File: src/rtl/mem_port_arbiter_if.sv
// Two-requester memory port bundle: requester command/response pairs plus the shared memory side.
// The slave modport is the arbiter's view; master is the requesters/memory view.
interface mem_port_arbiter_if #(
   parameter int ADDR_W = 32,
   parameter int DATA_W = 32
);
   localparam int STRB_W = DATA_W / 8;

   logic              req0, req1;
   logic              we0, we1;
   logic [ADDR_W-1:0] addr0, addr1;
   logic [DATA_W-1:0] wdata0, wdata1;
   logic [STRB_W-1:0] wstrb0, wstrb1;
   logic              gnt0, gnt1;
   logic              rvalid0, rvalid1;
   logic [DATA_W-1:0] rdata0, rdata1;

   logic              mem_en;
   logic              mem_we;
   logic [ADDR_W-1:0] mem_addr;
   logic [DATA_W-1:0] mem_wdata;
   logic [STRB_W-1:0] mem_wstrb;
   logic [DATA_W-1:0] mem_rdata;

   modport slave (
      input  req0, req1, we0, we1, addr0, addr1, wdata0, wdata1, wstrb0, wstrb1,
      output gnt0, gnt1, rvalid0, rvalid1, rdata0, rdata1,
      output mem_en, mem_we, mem_addr, mem_wdata, mem_wstrb,
      input  mem_rdata
   );

   modport master (
      output req0, req1, we0, we1, addr0, addr1, wdata0, wdata1, wstrb0, wstrb1,
      input  gnt0, gnt1, rvalid0, rvalid1, rdata0, rdata1,
      input  mem_en, mem_we, mem_addr, mem_wdata, mem_wstrb,
      output mem_rdata
   );
endinterface

File: src/rtl/mem_port_arbiter.sv
// Round-robin arbiter sharing one fixed-latency single-port memory between two requesters.
// Optional macro ARB_STATS_EN adds saturating grant/stall counters.
module mem_port_arbiter #(
   parameter int ADDR_W      = 32,
   parameter int DATA_W      = 32,
   parameter int MEM_LATENCY = 1
) (
   input  logic              clk,
   input  logic              reset,
   mem_port_arbiter_if.slave bus
`ifdef ARB_STATS_EN
   ,
   output logic [31:0]       grant_cnt0,
   output logic [31:0]       grant_cnt1,
   output logic [31:0]       stall_cnt
`endif
);
   localparam int STRB_W = DATA_W / 8;
   localparam int LAT_W  = (MEM_LATENCY > 1) ? $clog2(MEM_LATENCY) : 1;
   localparam logic [LAT_W-1:0] LAT_INIT = LAT_W'(MEM_LATENCY - 1);

   localparam logic [0:0] IDLE = 1'b0;
   localparam logic [0:0] WAIT = 1'b1;

   logic [0:0]        state;
   logic              owner, owner_rd, last_gnt;
   logic [LAT_W-1:0]  lat_cnt;
   logic [DATA_W-1:0] rdata_q;
   logic [1:0]        rvalid_q;

   logic [1:0]                    req, we;
   logic [1:0][ADDR_W-1:0]        addr;
   logic [1:0][DATA_W-1:0]        wdata;
   logic [1:0][STRB_W-1:0]        wstrb;
   logic                          win, grant;

   assign req   = {bus.req1,   bus.req0};
   assign we    = {bus.we1,    bus.we0};
   assign addr  = {bus.addr1,  bus.addr0};
   assign wdata = {bus.wdata1, bus.wdata0};
   assign wstrb = {bus.wstrb1, bus.wstrb0};

   // On a tie the port that did not win last time goes first.
   always_comb begin
      win = 1'b0;
      if (req[0] && req[1]) win = ~last_gnt;
      else                  win = req[1];
   end

   assign grant = !reset && (state == IDLE) && (|req);

   assign bus.gnt0      = grant && !win;
   assign bus.gnt1      = grant &&  win;
   assign bus.mem_en    = grant;
   assign bus.mem_we    = grant && we[win];
   assign bus.mem_addr  = grant ? addr[win]  : '0;
   assign bus.mem_wdata = grant ? wdata[win] : '0;
   assign bus.mem_wstrb = grant ? wstrb[win] : '0;

   assign bus.rvalid0 = rvalid_q[0];
   assign bus.rvalid1 = rvalid_q[1];
   assign bus.rdata0  = rvalid_q[0] ? rdata_q : '0;
   assign bus.rdata1  = rvalid_q[1] ? rdata_q : '0;

   always_ff @(posedge clk) begin
      if (reset) begin
         state    <= IDLE;
         owner    <= 1'b0;
         owner_rd <= 1'b0;
         last_gnt <= 1'b1;
         lat_cnt  <= '0;
         rdata_q  <= '0;
         rvalid_q <= '0;
      end else begin
         rvalid_q <= '0;
         case (state)
            IDLE: begin
               if (grant) begin
                  state    <= WAIT;
                  owner    <= win;
                  owner_rd <= !we[win];
                  last_gnt <= win;
                  lat_cnt  <= LAT_INIT;
               end
            end
            default: begin
               if (lat_cnt != '0) begin
                  lat_cnt <= lat_cnt - LAT_W'(1);
               end else begin
                  // Writes complete with zero data so the requester sees a clean pulse.
                  rdata_q         <= owner_rd ? bus.mem_rdata : '0;
                  rvalid_q[owner] <= 1'b1;
                  state           <= IDLE;
               end
            end
         endcase
      end
   end

`ifdef ARB_STATS_EN
   always_ff @(posedge clk) begin
      if (reset) begin
         grant_cnt0 <= '0;
         grant_cnt1 <= '0;
         stall_cnt  <= '0;
      end else begin
         if (bus.gnt0 && !(&grant_cnt0))         grant_cnt0 <= grant_cnt0 + 32'd1;
         if (bus.gnt1 && !(&grant_cnt1))         grant_cnt1 <= grant_cnt1 + 32'd1;
         if ((|req) && !grant && !(&stall_cnt))  stall_cnt  <= stall_cnt + 32'd1;
      end
   end
`endif
endmodule

File: src/flat_wrapper.sv
// flat-port wrapper written by rule: the top's interface ports become plain ports
module mem_port_arbiter_flat 
#(
   parameter int ADDR_W      = 32,
   parameter int DATA_W      = 32,
   parameter int MEM_LATENCY = 1
)
  (clk, reset, bus_req0, bus_req1, bus_we0, bus_we1, bus_addr0, bus_addr1, bus_wdata0, bus_wdata1, bus_wstrb0, bus_wstrb1, bus_gnt0, bus_gnt1, bus_rvalid0, bus_rvalid1, bus_rdata0, bus_rdata1, bus_mem_en, bus_mem_we, bus_mem_addr, bus_mem_wdata, bus_mem_wstrb, bus_mem_rdata);
  mem_port_arbiter_if #(.ADDR_W(ADDR_W), .DATA_W(DATA_W)) bus_i ();
  input  logic clk;
  input  logic reset;
  input wire logic [$bits(bus_i.req0)-1:0] bus_req0;
  input wire logic [$bits(bus_i.req1)-1:0] bus_req1;
  input wire logic [$bits(bus_i.we0)-1:0] bus_we0;
  input wire logic [$bits(bus_i.we1)-1:0] bus_we1;
  input wire logic [$bits(bus_i.addr0)-1:0] bus_addr0;
  input wire logic [$bits(bus_i.addr1)-1:0] bus_addr1;
  input wire logic [$bits(bus_i.wdata0)-1:0] bus_wdata0;
  input wire logic [$bits(bus_i.wdata1)-1:0] bus_wdata1;
  input wire logic [$bits(bus_i.wstrb0)-1:0] bus_wstrb0;
  input wire logic [$bits(bus_i.wstrb1)-1:0] bus_wstrb1;
  output wire logic [$bits(bus_i.gnt0)-1:0] bus_gnt0;
  output wire logic [$bits(bus_i.gnt1)-1:0] bus_gnt1;
  output wire logic [$bits(bus_i.rvalid0)-1:0] bus_rvalid0;
  output wire logic [$bits(bus_i.rvalid1)-1:0] bus_rvalid1;
  output wire logic [$bits(bus_i.rdata0)-1:0] bus_rdata0;
  output wire logic [$bits(bus_i.rdata1)-1:0] bus_rdata1;
  output wire logic [$bits(bus_i.mem_en)-1:0] bus_mem_en;
  output wire logic [$bits(bus_i.mem_we)-1:0] bus_mem_we;
  output wire logic [$bits(bus_i.mem_addr)-1:0] bus_mem_addr;
  output wire logic [$bits(bus_i.mem_wdata)-1:0] bus_mem_wdata;
  output wire logic [$bits(bus_i.mem_wstrb)-1:0] bus_mem_wstrb;
  input wire logic [$bits(bus_i.mem_rdata)-1:0] bus_mem_rdata;
  assign bus_i.req0 = bus_req0;
  assign bus_i.req1 = bus_req1;
  assign bus_i.we0 = bus_we0;
  assign bus_i.we1 = bus_we1;
  assign bus_i.addr0 = bus_addr0;
  assign bus_i.addr1 = bus_addr1;
  assign bus_i.wdata0 = bus_wdata0;
  assign bus_i.wdata1 = bus_wdata1;
  assign bus_i.wstrb0 = bus_wstrb0;
  assign bus_i.wstrb1 = bus_wstrb1;
  assign bus_gnt0 = bus_i.gnt0;
  assign bus_gnt1 = bus_i.gnt1;
  assign bus_rvalid0 = bus_i.rvalid0;
  assign bus_rvalid1 = bus_i.rvalid1;
  assign bus_rdata0 = bus_i.rdata0;
  assign bus_rdata1 = bus_i.rdata1;
  assign bus_mem_en = bus_i.mem_en;
  assign bus_mem_we = bus_i.mem_we;
  assign bus_mem_addr = bus_i.mem_addr;
  assign bus_mem_wdata = bus_i.mem_wdata;
  assign bus_mem_wstrb = bus_i.mem_wstrb;
  assign bus_i.mem_rdata = bus_mem_rdata;
  mem_port_arbiter #(.ADDR_W(ADDR_W), .DATA_W(DATA_W), .MEM_LATENCY(MEM_LATENCY)) u_core (.clk(clk), .reset(reset), .bus(bus_i));
endmodule
File: config.mk
export PLATFORM = asap7
export DESIGN_NAME = mem_port_arbiter_flat
export DESIGN_NICKNAME = d
export VERILOG_FILES = /design/src/rtl/mem_port_arbiter_if.sv /design/src/rtl/mem_port_arbiter.sv /design/src/flat_wrapper.sv
export SDC_FILE = /design/constraint.sdc
export NUM_CORES = 1
export LEC_CHECK = 0
export BUFFER_PORTS_ARGS = -buffer_cell BUFx2_ASAP7_75t_R
export CORE_ASPECT_RATIO = 1.4
export CORE_MARGIN = 2
export CORE_UTILIZATION = 38
export CORNER = TC
export CTS_CLUSTER_DIAMETER = 20
export DETAILED_ROUTE_END_ITERATION = 6
export PLACE_DENSITY_LB_ADDON = 0.25
export REMOVE_ABC_BUFFERS = 1
export SYNTH_ARGS = -nofsm -noshare
export SYNTH_HDL_FRONTEND = slang
export SYNTH_SLANG_ARGS = --single-unit
File: constraint.sdc
# times in ps, capacitances in fF
create_clock -name clk -period 270 [get_ports clk]
set_input_delay 13.5 -clock clk [delete_from_list [all_inputs] [get_ports clk]]
set_output_delay 13.5 -clock clk [all_outputs]
set_load 0.5 [all_outputs]
==> flow_summary.toml, run 1 <==
[status]
status = "finished with violations"
failed_checks = "setup timing"

[cts]
clk_latency_ps = 55
ctsHtreeMaxLevel = 2
clockBufferDepth = 2
cts_sinks = 38
cts_tree = "built"
root_buffer = "BUFx4"
cts.clk_slew.worst_paths_ps = 21
cts_buffers = 5

[route]
drc = 0
num_vias = 4694
wirelength_mm = 1.93
drt_iter0_markers = 152
first_pass_iters = 6
wl_per_cell_um = 2.56
viasPerCell = 6.23
detail-route-antenna-nets = 0

[die]
die_h_um = 15.7
core_sq_um = 94.3
fp.dieW_um = 12.4
start_util = 0.397
die-area_sq_um = 195
ioPinCount = 312
rows = 42

[min_path]
hold_class = "in2reg"
hold_depth = 4
min_delay_worst_endpoint = "u_core.rvalid_q[1]"
holdCritStartpoint = "reset"

[global_route]
grt-ovfl-total = 0
grt_pass1_vias = 4565
track_usage = 0.112
grt_pass1_wl_mm = 2.68
grt_max_degree = 48

[sta]
relSlewSlack = 0.748
rsz0062_at_grt = "true"
hold_ws_ps = 5.44
drv_slew = 0
post-route-period-util = 1.08
worst_slack_ps = -21.5
period_needed_ps = 291
worst_pin_slew_ps = 80.6
setup_viol = 68
finClkSkew_ps = 2.49
max_freq_mhz = 3430
hold_viol = 0

[worst_setup_path]
worstPathRequired_ps = 257
reg2regPathDepth = 6
endpoint_kind = "output pin"
worstReg2RegStart = "u_core.state"
critPathArrivalTime_ps = 278
reg2reg_setup_slack_ps = 45
path_max_fanout = 47
critPathKind = "reg2out"
start_kind = "register"
rr_endpoint = "u_core.last_gnt"

[layout]
final-instance-count-excl-fill = 754
insertedDiodeCount = 0
drive_above_1_share = 0.724
finalNetCount = 843
area_growth_pct = 84.0

[synthesis]
synth_common_cells = "68 x AO22x2, 67 x NOR2x1, 38 x DFFHQNx1, 38 x INVx1, 31 x AO32x1"
ys.warnings.count = 1
ys_types = 23
netlist_top_cells_area = "DFFHQNx1 30%, AO22x2 27%, NOR2x1 16%, AO32x1 9.7%, INVx1 4.4%"
syn_area_sq_um = 37.4
avgSynthCellArea_sq_um = 0.127
synth_most_common_cell = "AO22x2"
yosysTopAreaCellShare = 0.296
ys_seq_area_frac = 0.296
dominantRegCellSynth = "DFFHQNx1"
async_reset_ff_frac = 0
synth.largest_area_cell = "DFFHQNx1"
synth_cells = 294
yosys_register_bits = 38

[pwr]
leakagePower_nw = 69.6
p_per_area_mw_per_mm2 = 6620
power_mw = 0.456
irDropWorstVdd_mv = 3.34

[place]
place.gp.congestion = 0.657
dp_cells = 665
hpwl_mm = 1.59
portBuffers = 311

[job]
cap_violations = 0
[cell type report]
type	instances	area [sq um]
clock buffers	8	0.904
flip-flops and latches	38	11.1
inverters	40	1.81
well taps	84	2.45
repair buffers	398	31.0
multi-input cells	186	21.6
fillers	471	25.5
[registers in the layout (all words and copies together) (netlist names)]
register,flops
u_core.state,1
u_core.last_gnt,1
u_core.rdata_q,32
u_core.rvalid_q,2
u_core.owner_rd,1
u_core.owner,1
[worst max path at each step]
stage	start	to	slack [ps]
2_1_floorplan	u_core.state	bus_mem_addr[0]	-61
3_3_place_gp	u_core.last_gnt	bus_mem_addr[21]	25
3_5_place_dp	u_core.last_gnt	bus_mem_wdata[17]	20
4_1_cts	u_core.state	bus_mem_wdata[17]	-18
5_1_grt	u_core.last_gnt	bus_mem_addr[1]	-29
6_report	u_core.state	bus_mem_addr[28]	-21
[report_power, final]
group | switching [mW] | total (mW) | internal, mW
clock network | 0.0535 | 0.113 | 0.0593
logic | 0.0590 | 0.162 | 0.103
registers | 0.00647 | 0.181 | 0.174
total | 0.119 | 0.456 | 0.337
[repair_timing]
action	4_1_cts	5_1_grt
gates resized for setup	72	7
pin swaps	2	12
cloned	1	3
endpoints found under the setup margin	70	69
hold buffers	69	0
setup buffers	1	7
endpoints found under the hold margin	37	0
[layer usage]
metal,GRT usage,vias to the layer above,wire length (um),share of wire
M7,0,-,0,0
M3,0.183,523,725,0.38
M4,0.146,140,499,0.26
M5,0.0689,2,186,0.096
M1,-,1809,-,-
M2,0.172,2220,521,0.27
M6,0,0,0,0
[through the flow]
step	cell area (sq um)	worst slack (ps)	setup TNS, ps	utilization
final	68.8	-21.5	-1188	0.730
after global routing	68.8	-29.3	-1766	0.730
after CTS	67.6	-18.2	-988	0.717
after floorplan	34.2	-61.3	-5181	-
after detailed placement	60.3	19.6	0	0.639
after global placement	60.3	25.3	0	0.639
[placed cells by master, fill, tap and decap left out, drive strengths merged]
master,instances
BUF,406
AO22,68
NOR2,67
INV,40
DFFHQN,38
AO32,31
AND3,6
OAI21,3
OR3,3
OA211,2
AND2,2
AO21,2
NAND2,1
OA21,1
[worst max-delay path, cell delays in order (launching register included)]
cell and delay, ps:
DFFHQNx1 59, AND2x4 27, OA211x2 44, BUFx12f 28, AO22x2 36, BUFx3 18
[logic make-up after synthesis]
| family | share of synthesized area |
|---|---|
| AO/OA/AOI/OAI | 0.385 |
| buffers and inverters | 0.134 |
| flip-flops | 0.296 |
| AND/OR/NAND/NOR | 0.185 |
Power figures use the tool's default switching activity.
==> run 2: changes to the inputs <==
ABC_AREA = 1   (was not set)
CAP_MARGIN = 20   (was not set)
CORE_UTILIZATION = 43   (was 38)
HOLD_SLACK_MARGIN = 3.0   (was not set)
==> flow_summary.toml, run 2 <==
[layout]
final-instance-count-excl-fill = 932
largest_reg_flops = 32
reg_top3 = "u_core.rdata_q x32, u_core.rvalid_q x2"
layout_common_cells = "325 x BUFx2, 132 x NAND2x1, 72 x NOR2x1"
finalNetCount = 1011
insertedDiodeCount = 0
area_growth_pct = 69.3
regMostFlops = "u_core.rdata_q"
postLayoutCoreUtil = 0.744
drive_above_1_share = 0.542
final_common_cell = "BUFx2"

[route]
wl_per_cell_um = 2.31
drt_iter0_markers = 69
wirelength_mm = 2.16
num_vias = 5561
detail-route-antenna-nets = 0
viasPerCell = 5.97
first_pass_iters = 4
drc = 0

[min_path]
hold_depth = 4
holdCritStartpoint = "bus_mem_rdata[18]"
hold_class = "in2reg"

[cts]
cts_buffers = 5
cts_tree = "built"
ctsHtreeMaxLevel = 2
root_buffer = "BUFx4"
cts.clk_slew.worst_paths_ps = 23
clk_latency_ps = 56
clockBufferDepth = 2
cts_sinks = 38

[global_route]
grt_pass1_vias = 5421
grt_pass1_wl_mm = 3.09
track_usage = 0.111
grt_max_degree = 33
grt-ovfl-total = 0

[worst_setup_path]
endpoint_kind = "output pin"
path_max_fanout = 5
worstPathRequired_ps = 257
reg2regPathDepth = 5
crit_start = "u_core.last_gnt"
start_kind = "register"
critPathKind = "reg2out"
worstReg2RegStart = "u_core.state"
critPathArrivalTime_ps = 259

[place]
place.gp.congestion = 0.680
portBuffers = 311
dp_cells = 854
hpwl_mm = 1.72

[synthesis]
synth.largest_area_cell = "NAND2x1"
ys.warnings.count = 1
yosys_register_bits = 38
syn_area_sq_um = 50.9
dominantRegCellSynth = "DFFHQNx1"
synth_most_common_cell = "NAND2x1"
ys_seq_area_frac = 0.218
ys_types = 21
avgSynthCellArea_sq_um = 0.107
synth_cells = 474
netlist_top_cells_area = "NAND2x1 24%, DFFHQNx1 22%, AOI21x1 16%, NOR2x1 13%, AO22x1 8.0%"
yosysTopAreaCellShare = 0.241
synth_common_cells = "140 x NAND2x1, 73 x NOR2x1, 69 x AOI21x1"
async_reset_ff_frac = 0

[sta]
rsz0062_at_grt = "true"
relSlewSlack = 0.758
drv_slew = 0
setup_viol = 12
post-route-period-util = 1.01
finClkSkew_ps = 3.29
hold_viol = 0
worst_pin_slew_ps = 77.6
worst_slack_ps = -2.56
max_freq_mhz = 3670
period_needed_ps = 273

[pwr]
pwr-share-comb = 0.464
p_per_area_mw_per_mm2 = 6430
p_clk_frac = 0.205
irDropWorstVdd_mv = 2.50
pwr-share-seq = 0.332
p_switching_mw = 0.181
power.internal_mw = 0.374
swShare = 0.326
leakagePower_nw = 82.5

[die]
rows = 47
die_h_um = 16.9
die-area_sq_um = 223
core_sq_um = 116
start_util = 0.440
ioPinCount = 312
fp.dieW_um = 13.2

[status]
status = "finished with violations"
failed_checks = "setup timing"

[job]
cap_violations = 0
-- run 2: per-stage QoR --
step | hold slack [ps] | power (mW) | setup slack, ps | instance area [sq um] | TNS, ps
final | 6.43 | 0.554 | -2.56 | 86.2 | -16.9
after global routing | 3.94 | 0.572 | -13.4 | 86.2 | -673
after CTS | 6.12 | 0.544 | -4.76 | 84.3 | -108
after detailed placement | 49.5 | 0.387 | 30.3 | 74.8 | 0
after global placement | 48.7 | 0.385 | 32.6 | 74.8 | 0
after floorplan | 26.6 | 0.303 | -424 | 47.6 | -29771
-- run 2: cell type report --
class	instances	area, sq um
clock buffer	8	0.904
fill	585	29.6
inverter	42	1.95
multi-input combinational	355	35.1
sequential	38	11.1
tap	94	2.74
timing repair buffer	395	34.4
-- run 2: worst max-delay path, cell delays in order (launching register included) --
cell and delay [ps]:
DFFHQNx1 59, OAI21x1 26, BUFx6f 27, BUFx12f 20, BUFx8 26, NAND2x1 11
AOI21x1 13, BUFx3 19
-- run 2: worst paths after layout --
check	to	slack (ps)
worst max register to register	u_core.rdata_q[7]	48
worst min-delay path	u_core.rdata_q[18]	6
worst max-delay path	bus_mem_wdata[19]	-3
worst min register to register	u_core.rvalid_q[0]	63
-- run 2: logic make-up after synthesis --
logic type / Yosys count / share of synthesized area
AOI/OAI and AO/OA: 104 / 0.246
buffers and inverters: 81 / 0.102
DFF: 38 / 0.218
and+or+nand+nor: 251 / 0.434
-- run 2: power groups by stage --
stage	Combinational (mW)	Clock (mW)	Sequential (mW)
final	0.257	0.113	0.184
after detailed placement	0.196	0	0.191
after global placement	0.194	0	0.191
after CTS	0.246	0.114	0.184
after floorplan	0.109	0	0.194
after global routing	0.268	0.120	0.184
-- run 2: layer usage --
layer	GRT usage	wire, um	vias to the layer above
M1	-	-	2202
M2	0.175	611	2673
M5	0.0488	155	4
M6	0	0	2
M7	0	0	-
M3	0.200	895	541
M4	0.127	491	139
-- run 2: repair_timing --
item	in CTS	in global routing
setup endpoints to repair	70	71
hold buffers	39	0
setup buffers	13	3
pin swaps	2	3
gates resized for setup	52	32
cloned	11	4
endpoints found under the hold margin	37	0
==> run 3: changes to the inputs <==
CORE_UTILIZATION = 46   (was 43)
clock period = 320 ps   (was 270 ps; I/O delays follow)
==> flow_summary.toml, run 3 (synthesis results as in run 2) <==
[route]
wl_per_cell_um = 2.20
first_pass_iters = 4
viasPerCell = 5.79
detail-route-antenna-nets = 0
num_vias = 5195
drt_iter0_markers = 70
wirelength_mm = 1.98
drc = 0

[layout]
final-instance-count-excl-fill = 897
insertedDiodeCount = 0
reg_top3 = "u_core.rdata_q x32, u_core.rvalid_q x2"
nFillCells = 562
area_growth_pct = 53.5
final_common_cell = "BUFx2"
largest_reg_flops = 32
regMostFlops = "u_core.rdata_q"
postLayoutCoreUtil = 0.730
finalNetCount = 980
drive_above_1_share = 0.512
fin_area_sq_um = 78.1
layout_common_cells = "351 x BUFx2, 140 x NAND2x1, 73 x NOR2x1"

[place]
dp_cells = 851
portBuffers = 311
place_area_sq_um = 74.5
place.gp.congestion = 0.648
hpwl_mm = 1.72

[worst_setup_path]
reg2regPathDepth = 6
rr_endpoint = "u_core.owner_rd"
endpoint_kind = "output pin"
start_kind = "register"
worstReg2RegStart = "u_core.last_gnt"
critPathArrivalTime_ps = 291
path_max_fanout = 72
path_cells = "OAI21x1 -> BUFx12f -> NAND2x1 -> AOI21x1 -> BUFx2"
cpPeakStageDelay_ps = 63
cp-endpoint = "bus_mem_addr[15]"
crit_slowest_cell = "DFFHQNx1"
worstPathRequired_ps = 304
critPathKind = "reg2out"
reg2reg_setup_slack_ps = 96
crit_start = "u_core.last_gnt"

[cts]
clk_latency_ps = 56
cts.clk_slew.worst_paths_ps = 22
root_buffer = "BUFx4"
cts_tree = "built"
ctsHtreeMaxLevel = 2
cts_buffers = 5
cts_sinks = 38
clockBufferDepth = 2

[die]
die_h_um = 16.4
start_util = 0.476
die-area_sq_um = 212
core_sq_um = 107
ioPinCount = 312
fp.dieW_um = 12.9
rows = 45

[sta]
rsz0062_at_grt = "true"
setup_viol = 0
finClkSkew_ps = 3.67
post-route-period-util = 0.958
period_needed_ps = 307
worst_pin_slew_ps = 129
max_freq_mhz = 3260
hold_viol = 0
relSlewSlack = 0.596
drv_slew = 0

[global_route]
track_usage = 0.110
grt_pass1_wl_mm = 2.91
grt-ovfl-total = 0
grt_max_degree = 73
grt_pass1_vias = 5363

[pwr]
p_per_area_mw_per_mm2 = 5250
power_mw = 0.410
leakagePower_nw = 67.8
irDropWorstVdd_mv = 2.38

[min_path]
hold_class = "in2reg"

[status]
status = "finished clean"

[job]
cap_violations = 0
[run 3: layer usage]
layer | global-route usage | wire [um] | part of all wire
M7 | 0 | 0 | 0
M6 | 0 | 0 | 0
M5 | 0.0534 | 163 | 0.083
M4 | 0.141 | 513 | 0.26
M3 | 0.193 | 790 | 0.40
M2 | 0.163 | 507 | 0.26
[run 3: through the flow]
step	hold WS (ps)	setup TNS, ps	setup WS [ps]
after floorplan	29.1	-26249	-377
final	7.14	0	13.5
after global placement	51.1	0	59.6
after detailed placement	51.4	0	53.4
after CTS	5.66	0	5.52
after global routing	6.25	0	0.0989
[run 3: timing repair]
item	4_1_cts	5_1_grt
hold endpoints to repair	36	0
setup buffers	0	0
endpoints found under the setup margin	1	41
hold buffers	38	0
resized for setup	2	4
[run 3: how the worst min path moves through the flow]
| stage | endpoint | cells after the start | slack [ps] | startpoint |
|---|---|---|---|---|
| after floorplan | u_core.state | 3 | 29 | reset |
| after global placement | u_core.owner_rd | 4 | 51 | bus_we0 |
| after detailed placement | u_core.owner_rd | 4 | 51 | bus_we0 |
| after global routing | u_core.owner_rd | 5 | 6 | bus_we1 |
| after CTS | u_core.owner_rd | 5 | 6 | bus_we1 |
| final | u_core.owner_rd | 5 | 7 | bus_we1 |
[run 3: final cells by class]
type | count | area (sq um) | share of cell area
inverter | 42 | 1.97 | 0.0252
timing repair buffer | 364 | 27.1 | 0.347
sequential | 38 | 11.1 | 0.142
tap | 90 | 2.62 | 0.0336
clock inverter | 1 | 0.0729 | 0.000933
multi-input combinational | 355 | 34.6 | 0.443
clock buffer | 7 | 0.656 | 0.00840
[run 3: power by group]
part | leakage [nW] | switching (mW) | internal, mW | total [mW]
sequential | 8.40 | 0.00610 | 0.149 | 0.155
combinational | 58.6 | 0.0894 | 0.0845 | 0.174
clock | 0.810 | 0.0455 | 0.0357 | 0.0811
[run 3: worst max-delay path, delay by kind of cell (launching register included)]
| family | cells | cell delay [ps] |
|---|---|---|
| and+or+nand+nor | 1 | 36 |
| AOI/OAI and AO/OA | 2 | 43 |
| DFF | 1 | 63 |
| buffers and inverters | 2 | 58 |
